### src/rtl/trivium_stream.sv
// trivium_stream: Trivium keystream engine producing WIDTH keystream bits per clock.
// Handles key/IV load, the 1152-round warm-up and a valid/ready output handshake.
// Optional feature: define TRIVIUM_STREAM_CNT_EN to add the 32-bit accepted-word
// counter on port word_cnt. Without the macro the port and counter are absent.
module trivium_stream #(
  parameter int WIDTH = 8
) (
  input  logic             clk,
  input  logic             rst_n,
  input  logic             load,
  input  logic [79:0]      key,
  input  logic [79:0]      iv,
  output logic             busy,
  output logic [WIDTH-1:0] ks_data,
  output logic             ks_valid,
  input  logic             ks_ready
`ifdef TRIVIUM_STREAM_CNT_EN
  ,
  output logic [31:0]      word_cnt
`endif
);

  // Number of advances needed to cover the 1152 warm-up rounds.
  localparam int N     = 1152 / WIDTH;
  localparam int CNT_W = $clog2(N);

  // Only widths that divide 1152 and stay within the 66-round feedback
  // distance are legal; anything else is rejected at elaboration.
  if (!(WIDTH == 1 || WIDTH == 2 || WIDTH == 4 || WIDTH == 8 ||
        WIDTH == 16 || WIDTH == 32 || WIDTH == 64)) begin : g_bad_width
    $error("trivium_stream: illegal WIDTH %0d", WIDTH);
  end

  typedef enum logic [1:0] {
    IDLE = 2'd0,
    INIT = 2'd1,
    RUN  = 2'd2
  } state_e;

  state_e             state_q, state_d;
  logic [287:0]       s_q, s_d;    // s_q[i-1] holds Trivium bit s(i)
  logic [287:0]       s_adv;       // state after WIDTH rounds
  logic [WIDTH-1:0]   z_adv;       // keystream of those WIDTH rounds
  logic [CNT_W-1:0]   cnt_q, cnt_d;

  // Initial state image for a key/IV pair; the three ones sit at s286..s288.
  function automatic logic [287:0] load_state(input logic [79:0] k,
                                              input logic [79:0] v);
    logic [287:0] st;
    st          = '0;
    st[79:0]    = k;
    st[172:93]  = v;
    st[287:285] = 3'b111;
    return st;
  endfunction

  // WIDTH unrolled Trivium rounds applied to the current state; z of round j lands in bit j.
  always_comb begin
    logic [287:0] s;
    logic         t1, t2, t3;
    s     = s_q;
    t1    = 1'b0;
    t2    = 1'b0;
    t3    = 1'b0;
    z_adv = '0;
    for (int j = 0; j < WIDTH; j++) begin
      t1       = s[65] ^ s[92];
      t2       = s[161] ^ s[176];
      t3       = s[242] ^ s[287];
      z_adv[j] = t1 ^ t2 ^ t3;
      t1       = t1 ^ (s[90] & s[91]) ^ s[170];
      t2       = t2 ^ (s[174] & s[175]) ^ s[263];
      t3       = t3 ^ (s[285] & s[286]) ^ s[68];
      s        = {s[286:177], t2, s[175:93], t1, s[91:0], t3};
    end
    s_adv = s;
  end

  // The word on offer is derived from the current state, so it holds while stalled.
  assign ks_data = z_adv;

  // Next-state and output decode; a load overrides whatever the FSM would do.
  always_comb begin
    state_d  = state_q;
    s_d      = s_q;
    cnt_d    = cnt_q;
    busy     = 1'b0;
    ks_valid = 1'b0;
    case (state_q)
      IDLE: begin
      end
      INIT: begin
        busy = 1'b1;
        s_d  = s_adv;
        if (cnt_q == '0) begin
          state_d = RUN;
        end else begin
          cnt_d = cnt_q - CNT_W'(1);
        end
      end
      RUN: begin
        ks_valid = 1'b1;
        if (ks_ready) begin
          s_d = s_adv;
        end
      end
      default: begin
        state_d = IDLE;
      end
    endcase
    if (load) begin
      state_d = INIT;
      s_d     = load_state(key, iv);
      cnt_d   = CNT_W'(N - 1);
    end
  end

  // State register, warm-up counter and cipher state; reset yields the all-zero state.
  always_ff @(posedge clk or negedge rst_n) begin
    if (!rst_n) begin
      state_q <= IDLE;
      s_q     <= '0;
      cnt_q   <= '0;
    end else begin
      state_q <= state_d;
      s_q     <= s_d;
      cnt_q   <= cnt_d;
    end
  end

`ifdef TRIVIUM_STREAM_CNT_EN
  logic        accept;
  logic [31:0] wcnt_q;

  // A handshake colliding with a load is not an accepted word.
  assign accept = ks_valid && ks_ready && !load;

  // Accepted-word counter, cleared by reset and load, wrapping at 2^32.
  always_ff @(posedge clk or negedge rst_n) begin
    if (!rst_n) begin
      wcnt_q <= '0;
    end else if (load) begin
      wcnt_q <= '0;
    end else if (accept) begin
      wcnt_q <= wcnt_q + 32'd1;
    end
  end

  assign word_cnt = wcnt_q;
`endif

endmodule

### config.mk
export PLATFORM = ihp-sg13g2
export DESIGN_NAME = trivium_stream
export DESIGN_NICKNAME = d
export VERILOG_FILES = /design/src/rtl/trivium_stream.sv
export SDC_FILE = /design/constraint.sdc
export NUM_CORES = 1
export LEC_CHECK = 0
export BUFFER_PORTS_ARGS = -buffer_cell sg13g2_buf_2
export CAP_MARGIN = 10
export CORE_MARGIN = 20
export CORE_UTILIZATION = 59
export DETAILED_ROUTE_END_ITERATION = 10
export PLACE_DENSITY = 0.87
export SETUP_SLACK_MARGIN = 0.02
export SLEW_MARGIN = 20
export SYNTH_ARGS = -nofsm -noshare
export SYNTH_HDL_FRONTEND = slang
export SYNTH_SLANG_ARGS = --single-unit
### constraint.sdc
create_clock -name clk -period 1.35 [get_ports clk]
set_input_delay 0.27 -clock clk [delete_from_list [all_inputs] [get_ports clk]]
set_output_delay 0.27 -clock clk [all_outputs]
set_load 0.1 [all_outputs]
==> results.json, run 1 <==
{
  "yosysTopAreaCell": "dfrbpq_1",
  "clock_skew_ns": 0.01031,
  "worstPathArrival_ns": 1.33,
  "r2r_slack_ns": -0.15,
  "fin_area_um2": 32680,
  "grt_pass1_vias": 13090,
  "whs_ns": 0.2171,
  "finalHoldViolCount": 0,
  "worstMarginPinSlew_ns": 0.2920,
  "synth_seq_area_share_pct": 54.11,
  "ys_warn_count": 1,
  "die_h_um": 253.8,
  "dominantRegCellSynth": "dfrbpq_1",
  "via_per_inst": 7.078,
  "clk_pin_slew_ns": 0.03,
  "ir_worst_vdd_mv": 8.098,
  "synth_common_cells": "406 x nand2_1, 298 x dfrbpq_1, 290 x o21ai_1",
  "period_minus_slack_ns": 1.596,
  "power_frac_seq_pct": 57.2,
  "avgSynthCellArea_um2": 17.04,
  "num_io_pins": 174,
  "required_ns": 1.08,
  "rsz0062_at_grt": "yes",
  "total_power_mw": 22.43,
  "tns_ns": -1.357,
  "diodes": 0,
  "die_w_um": 253.8,
  "cts_max_level": 3,
  "yosysTopAreaCellShare_pct": 54.11,
  "grt_max_degree": 9,
  "metal3_length_um": 27730,
  "p_sw_share_pct": 18.70,
  "cap_violations": 0,
  "path_class": "flip-flop to output pin",
  "drc": 0,
  "syn_to_final_growth_pct": 21.14,
  "power_frac_comb_pct": 8.9,
  "min_path_type": "primary input to flip-flop",
  "leakage_nw": 1063,
  "cts_tree": "done",
  "metal4WireLength_um": 9537,
  "core_um2": 44410,
  "hpwlAfterDp_um": 43060,
  "fin_ws_ns": -0.2464,
  "dr.pass1.iters": 5,
  "max_slew_margin_pct": 88.36,
  "critPathLaunchType": "flip-flop",
  "drt_iter0_drc": 1493,
  "cts_sinks": 298,
  "antenna_found_initial": 0,
  "grt_pass1_wl_um": 93240,
  "wl_per_cell_um": 34.73,
  "drv_fanout": 0,
  "p_sw_mw": 4.195,
  "n_tap_cell": 0,
  "drive_gt1_share_pct": 20.79,
  "yosysMostFrequentCell": "nand2_1",
  "detailed_place.area_um2": 29650,
  "ctsLongestPathBuffers": 3,
  "yosys-top-cells-area": "dfrbpq_1 54%, nand2_1 11%, o21ai_1 9.8%",
  "routed_wl_um": 70160,
  "crit_path_max_fanout": 3,
  "metal2_length_um": 32760,
  "num_vias": 14300,
  "clockRootBuffer": "buf_8",
  "floorplan.initialDensity_pct": 60.76,
  "setup_viol": 12,
  "power.density_nw_per_um2": 686.3,
  "place_ws_ns": -0.2133,
  "final_nets": 2183,
  "port_buffers": 173,
  "syn_inst": 1583,
  "fmax_mhz": 626.4,
  "grt_overflow": 0,
  "gp_congestion": 0.5867,
  "syn_nets": 1747,
  "cts_buffers": 47,
  "period_share_pct": 118.3,
  "slew_viol_final": 0,
  "synth.distinct_cells": 28,
  "internal_power_mw": 18.23,
  "p_clk_share_pct": 33.9,
  "grt_usage_pct": 12.24,
  "final_antenna_net_count": 0,
  "syn-cell-area_um2": 26980,
  "clock_latency_ns": 0.31,
  "die_area_um2": 64440,
  "critPathCaptureType": "output pin",
  "num_rows": 55,
  "outcome": "finished, violations left",
  "violations": "setup timing",
  "synth_seq_cells": 298
}
## path summary, 6_finish.rpt
| check | end | start | depth (start not counted) |
|---|---|---|---|
| setup / recovery | ks_data[6] | s_q[281] | 4 |
| hold / removal | s_q[35] | key[35] | 4 |
| setup reg to reg | s_q[7] | s_q[242] | 13 |
| hold reg to reg | s_q[246] | s_q[246] | 2 |
| max in group asynchronous | s_q[87] | rst_n | 4 |
| min in group asynchronous | s_q[136] | rst_n | 1 |
## logic make-up (layout without fill, tap and decap cells)
logic type | Yosys count | in the layout | share of synthesized area (%)
buffers and inverters | 127 | 564 | 7.155
muxes | 17 | 17 | 1.143
and+or+nand+nor | 604 | 604 | 17.71
DFF | 298 | 298 | 54.11
xor gates and xnor gates | 80 | 80 | 4.304
AOI/OAI and AO/OA | 457 | 457 | 15.58
## timing repair
action	CTS	global route
endpoints found under the setup margin	79	185
hold buffers	0	0
pin swaps	38	35
setup buffers	42	25
resized for setup	17	82
## routing by layer
| layer | GRT usage [%] | part of all wire, % |
|---|---|---|
| Metal4 | 2.126 | 14 |
| Metal2 | 30.52 | 47 |
| Metal5 | 0 | 0.19 |
| Metal3 | 17.91 | 40 |
## registers in the layout (all words and copies together), names as in the netlist
name	flops
s_q	288
state_q	2
cnt_q	8
## cell usage in the layout, fill, tap and decap left out, types with 8 or more instances in the layout
| cell type | n |
|---|---|
| nand2_2 | 9 |
| buf_2 | 224 |
| xor2_1 | 32 |
| a21oi_1 | 155 |
| buf_4 | 22 |
| o21ai_1 | 290 |
| dfrbpq_1 | 266 |
| buf_1 | 192 |
| nor2_1 | 9 |
| buf_8 | 72 |
| nand2b_1 | 17 |
| dfrbpq_2 | 32 |
| a21oi_2 | 11 |
| nand2_1 | 397 |
| buf_16 | 45 |
| inv_1 | 8 |
| xnor2_1 | 48 |
| and2_1 | 153 |
| mux2_1 | 17 |
## cell type report
class,count,area [um2]
fill,1587,11720
multi-input combinational,1158,10490
sequential,298,14660
timing repair buffer,505,5412
inverter,9,54.43
clock buffer,50,2072
## worst max-delay path, cell delays in order, from the launching register on
cell      delay, ns
dfrbpq_2       0.20
xnor2_1        0.15
xnor2_1        0.27
xnor2_1        0.23
buf_8          0.16
## metrics by stage
step	std cells	util, %
after CTS	2004	72.26
after floorplan	1583	-
after global routing	2020	73.60
final	2020	73.60
after detailed placement	1914	66.77
after global placement	1911	66.72
## power by group through the flow
stage	clock network [mW]	logic [mW]	registers (mW)
floorplan	0	1.01	12.8
CTS	7.43	1.88	12.8
finish	7.60	1.99	12.8
detailed placement	0	1.79	12.9
global placement	0	1.74	12.9
global route	7.84	2.11	12.9
No activity file was read; power rests on OpenSTA's default activity.
==> inputs of run 2 (changes only) <==
- PLACE_DENSITY: 0.87 -> 0.83
- SETUP_SLACK_MARGIN: 0.02 -> default
==> results.json, run 2 (synthesis results as in run 1) <==
{
  "outcome": "finished, violations left",
  "violations": "setup timing",
  "rsz0062_at_grt": "yes",
  "grt_max_degree": 9,
  "gp_congestion": 0.5673,
  "power.density_nw_per_um2": 685.1,
  "cts_buffers": 47,
  "clk_pin_slew_ns": 0.03,
  "grt_pass1_wl_um": 87760,
  "tns_ns": -1.395,
  "required_ns": 1.08,
  "finalHoldViolCount": 0,
  "drv_fanout": 0,
  "n_tap_cell": 0,
  "worstMarginPinSlew_ns": 0.2645,
  "critPathLaunchType": "flip-flop",
  "fin_ws_ns": -0.2092,
  "ctsLongestPathBuffers": 3,
  "dr.pass1.iters": 5,
  "largest_register_ffs": 288,
  "cap_violations": 0,
  "detailed_place.area_um2": 29770,
  "critPathCaptureType": "output pin",
  "fmax_mhz": 641.4,
  "r2r_slack_ns": -0.17,
  "leakage_nw": 1037,
  "worstPathCellList": "xnor2_1, buf_1, xnor2_1, xnor2_1, buf_8",
  "routed_wl_um": 57910,
  "die_w_um": 253.8,
  "drive_gt1_share_pct": 18.80,
  "grt_usage_pct": 11.43,
  "layoutNonFillerInstCount": 2032,
  "final_common_cell": "nand2_1",
  "ir_worst_vdd_mv": 14.63,
  "max_slew_margin_pct": 89.45,
  "num_vias": 12910,
  "cts_tree": "done",
  "power_frac_comb_pct": 8.6,
  "wl_per_cell_um": 28.50,
  "num_rows": 55,
  "grt_pass1_vias": 12680,
  "port_buffers": 173,
  "fin_area_um2": 32320,
  "cp_num_buf_inv": 2,
  "final_antenna_net_count": 0,
  "setup_viol": 10,
  "via_per_inst": 6.351,
  "cp_slowest_stage_delay_ns": 0.20,
  "period_share_pct": 115.5,
  "final_cell_mix": "406 x nand2_1, 290 x o21ai_1, 270 x dfrbpq_1, 228 x buf_1, 226 x buf_2",
  "floorplan.initialDensity_pct": 60.76,
  "clockRootBuffer": "buf_8",
  "drc": 0,
  "p_sw_mw": 3.916,
  "cpMostUsedCell": "xnor2_1",
  "antenna_found_initial": 0,
  "num_io_pins": 174,
  "diodes": 0,
  "final_nets": 2195,
  "top_regs": "s_q x288, cnt_q x8, state_q x2",
  "path_class": "flip-flop to output pin",
  "period_minus_slack_ns": 1.559,
  "worstPathArrival_ns": 1.29,
  "drt_iter0_drc": 928,
  "clock_latency_ns": 0.31,
  "total_power_mw": 22.14,
  "cp_slowest_cell": "xnor2_1",
  "die_area_um2": 64440,
  "regMostFlops": "s_q",
  "p_clk_share_pct": 33.6,
  "internal_power_mw": 18.22,
  "cts_max_level": 3,
  "syn_to_final_growth_pct": 19.78,
  "clock_skew_ns": 0.007868,
  "min_path_type": "primary input to flip-flop",
  "power_frac_seq_pct": 57.8,
  "grt_overflow": 0,
  "cts_sinks": 298,
  "core_um2": 44410,
  "die_h_um": 253.8,
  "crit_path_max_fanout": 2,
  "cp_top_family": "XOR/XNOR gates",
  "slew_viol_final": 0,
  "hpwlAfterDp_um": 42860,
  "p_sw_share_pct": 17.69,
  "dp.cells": 1928
}
## run 2: changes by cell type in the layout (fill, tap and decap cells not counted), sizes merged
cell,delta
buf,+12
## run 2: through the flow
step | setup WS (ns) | hold slack (ns) | utilization (%)
after CTS | -0.1761 | 0.1933 | 72.43
after global routing | -0.2888 | 0.1893 | 72.78
final | -0.2092 | 0.2156 | 72.78
after global placement | 0.07043 | 0.2716 | 67.02
after floorplan | -0.01592 | 0.2625 | -
after detailed placement | -0.2386 | 0.2759 | 67.04
## run 2: tightest hold or removal path, stage by stage
cell and delay (ns):
buf_2 0.06, and2_1 0.07, a21oi_1 0.04, o21ai_1 0.05
## run 2: final timing paths
kind	start	depth (start not counted)	endpoint
worst min register to register	s_q[199]	2	s_q[199]
worst max-delay path	s_q[62]	5	ks_data[3]
worst max register to register	s_q[239]	13	s_q[4]
worst min-delay path	iv[57]	4	s_q[150]
min in group asynchronous	rst_n	2	s_q[66]
max in group asynchronous	rst_n	4	s_q[77]
## run 2: area by class of cell
| type | instances | area (um2) |
|---|---|---|
| repair buffers | 517 | 5091 |
| flip-flops and latches | 298 | 14650 |
| fillers | 1796 | 12090 |
| multi-input cells | 1158 | 10450 |
| clock buffers | 50 | 2072 |
| inverters | 9 | 54.43 |
## run 2: power by group through the flow
stage               combinational [mW]  sequential [mW]  clock (mW)
detailed placement                1.79             12.9           0
finish                            1.91             12.8        7.44
global placement                  1.74             12.9           0
floorplan                         1.01             12.8           0
global route                      2.05             12.8        7.72
CTS                               1.88             12.8        7.43
## run 2: timing repair
item,in CTS,in global routing
hold buffers,0,0
pin swaps,31,32
setup buffers,38,24
endpoints found under the setup margin,55,18
resized for setup,12,15
## run 2: metal layers
| metal | track usage (%) | wire length [um] | vias up |
|---|---|---|---|
| Metal5 | 0 | 64 | - |
| Metal4 | 0.6504 | 3230 | 19 |
| Metal3 | 17.30 | 24430 | 529 |
| Metal2 | 29.14 | 30190 | 5983 |
| Metal1 | - | - | 6375 |
==> inputs of run 3 (changes only) <==
- CTS_CLUSTER_DIAMETER: default -> 60
- SKIP_LAST_GASP: default -> 1
==> results.json, run 3 (synthesis results as in run 1) <==
{
  "cts_sinks": 298,
  "cap_violations": 0,
  "internal_power_mw": 18.40,
  "grt_pass1_wl_um": 86770,
  "diodes": 0,
  "antenna_found_initial": 0,
  "power.density_nw_per_um2": 692.1,
  "power_frac_seq_pct": 57.1,
  "ir_worst_vdd_mv": 12.01,
  "rsz0062_at_grt": "yes",
  "syn_to_final_growth_pct": 19.99,
  "outcome": "finished, violations left",
  "hpwlAfterDp_um": 42860,
  "violations": "setup timing",
  "critPathLaunchType": "flip-flop",
  "finalHoldViolCount": 0,
  "port_buffers": 173,
  "gr-usage-metal3_pct": 17.11,
  "die_h_um": 253.8,
  "regMostFlops": "s_q",
  "die_w_um": 253.8,
  "gp_congestion": 0.5673,
  "drc": 0,
  "whs_ns": 0.2187,
  "final_cell_mix": "406 x nand2_1, 290 x o21ai_1, 270 x dfrbpq_1, 232 x buf_1, 216 x buf_2",
  "p_clk_share_pct": 34.4,
  "min_path_type": "primary input to flip-flop",
  "critPathCaptureType": "flip-flop",
  "metal4WireLength_um": 3330,
  "floorplan.initialDensity_pct": 60.76,
  "setup_viol": 10,
  "p_sw_mw": 4.007,
  "postCtsHoldBufs": 0,
  "total_power_mw": 22.41,
  "required_ns": 1.53,
  "dp.cells": 1928,
  "crit_path_max_fanout": 4,
  "routed_wl_um": 58060,
  "drt_iter0_drc": 890,
  "grt_overflow": 0,
  "leakage_nw": 1035,
  "fin_area_um2": 32370,
  "cts_tree": "done",
  "grt_usage_pct": 11.29,
  "die_area_um2": 64440,
  "clock_latency_ns": 0.31,
  "grtUsagemetal4_pct": 0.4761,
  "drv_fanout": 0,
  "grt-busiest-layer": "Metal2",
  "n_tap_cell": 0,
  "p_sw_share_pct": 17.88,
  "top_regs": "s_q x288, cnt_q x8, state_q x2",
  "metal3_length_um": 24570,
  "grt_max_degree": 9,
  "max_slew_margin_pct": 89.19,
  "num_vias": 12830,
  "largest_register_ffs": 288,
  "place_ws_ns": -0.2386,
  "detailed_place.area_um2": 29770,
  "period_share_pct": 119.2,
  "metal2_usage_pct": 28.91,
  "fmax_mhz": 621.5,
  "final_common_cell": "nand2_1",
  "final_nets": 2192,
  "worstMarginPinSlew_ns": 0.2710,
  "worstPathArrival_ns": 1.79,
  "clockRootBuffer": "buf_8",
  "path_class": "flip-flop to flip-flop",
  "clk_pin_slew_ns": 0.03,
  "tns_ns": -1.532,
  "metal2_length_um": 30150,
  "period_minus_slack_ns": 1.609,
  "grt_pass1_vias": 12500,
  "num_rows": 55,
  "dr.pass1.iters": 5,
  "core_um2": 44410,
  "cts_max_level": 3,
  "via_per_inst": 6.306,
  "power_frac_comb_pct": 8.5,
  "final_antenna_net_count": 0,
  "cts_buffers": 49,
  "slew_viol_final": 0,
  "ctsLongestPathBuffers": 3,
  "fin_util_pct": 72.90,
  "num_io_pins": 174,
  "layoutNonFillerInstCount": 2034,
  "drive_gt1_share_pct": 18.58,
  "wl_per_cell_um": 28.54,
  "fin_ws_ns": -0.2589,
  "clock_skew_ns": 0.006155
}
[run 3: cell types whose count changed in the layout (fill, tap and decap cells not counted), sizes merged]
cell	delta
inv	+5
buf	-3
[run 3: path summary, 6_finish.rpt]
path	startpoint	to	slack (ns)	cells after the start
max	s_q[280]	s_q[0]	-0.26	14
min	iv[57]	s_q[150]	0.22	4
max reg2reg	s_q[280]	s_q[0]	-0.26	14
min reg2reg	s_q[199]	s_q[199]	0.28	2
max in group asynchronous	rst_n	state_q[0]	0.59	4
min in group asynchronous	rst_n	s_q[66]	0.34	2
[run 3: worst max-delay path: stages (launching register included)]
cell	delay [ns]
dfrbpq_2	0.21
xnor2_1	0.16
buf_1	0.11
buf_1	0.07
buf_1	0.07
buf_1	0.06
buf_1	0.06
buf_1	0.08
buf_1	0.09
buf_1	0.08
buf_1	0.06
buf_1	0.08
xnor2_1	0.11
xor2_1	0.17
a21oi_1	0.09
[run 3: area by class of cell]
| class | count | area, um2 |
|---|---|---|
| Inverter | 9 | 54.43 |
| Clock buffer | 52 | 2141 |
| Clock inverter | 5 | 32.66 |
| Multi-Input combinational cell | 1158 | 10450 |
| Fill cell | 1794 | 12030 |
| Timing Repair Buffer | 512 | 5044 |
| Sequential cell | 298 | 14650 |
[run 3: power by group through the flow]
stage          sequential [mW]  clock [mW]  combinational (mW)
4_1_cts                   12.8        7.69                1.86
3_3_place_gp              12.9           0                1.74
2_1_floorplan             12.8           0                1.01
5_1_grt                   12.8        8.01                2.03
3_5_place_dp              12.9           0                1.79
6_report                  12.8        7.71                1.90
[run 3: per-layer routing]
| metal | up-vias | part of all wire (%) |
|---|---|---|
| Metal3 | 492 | 42 |
| Metal5 | - | 0.014 |
| Metal1 | 6374 | - |
| Metal4 | 2 | 5.7 |
| Metal2 | 5958 | 52 |
[run 3: timing repair]
| action | in CTS | in global routing |
|---|---|---|
| hold endpoints to repair | 0 | 0 |
| setup endpoints to repair | 54 | 11 |
| setup buffers | 27 | 22 |
| gates resized for setup | 11 | 5 |
| pin swaps | 28 | 22 |
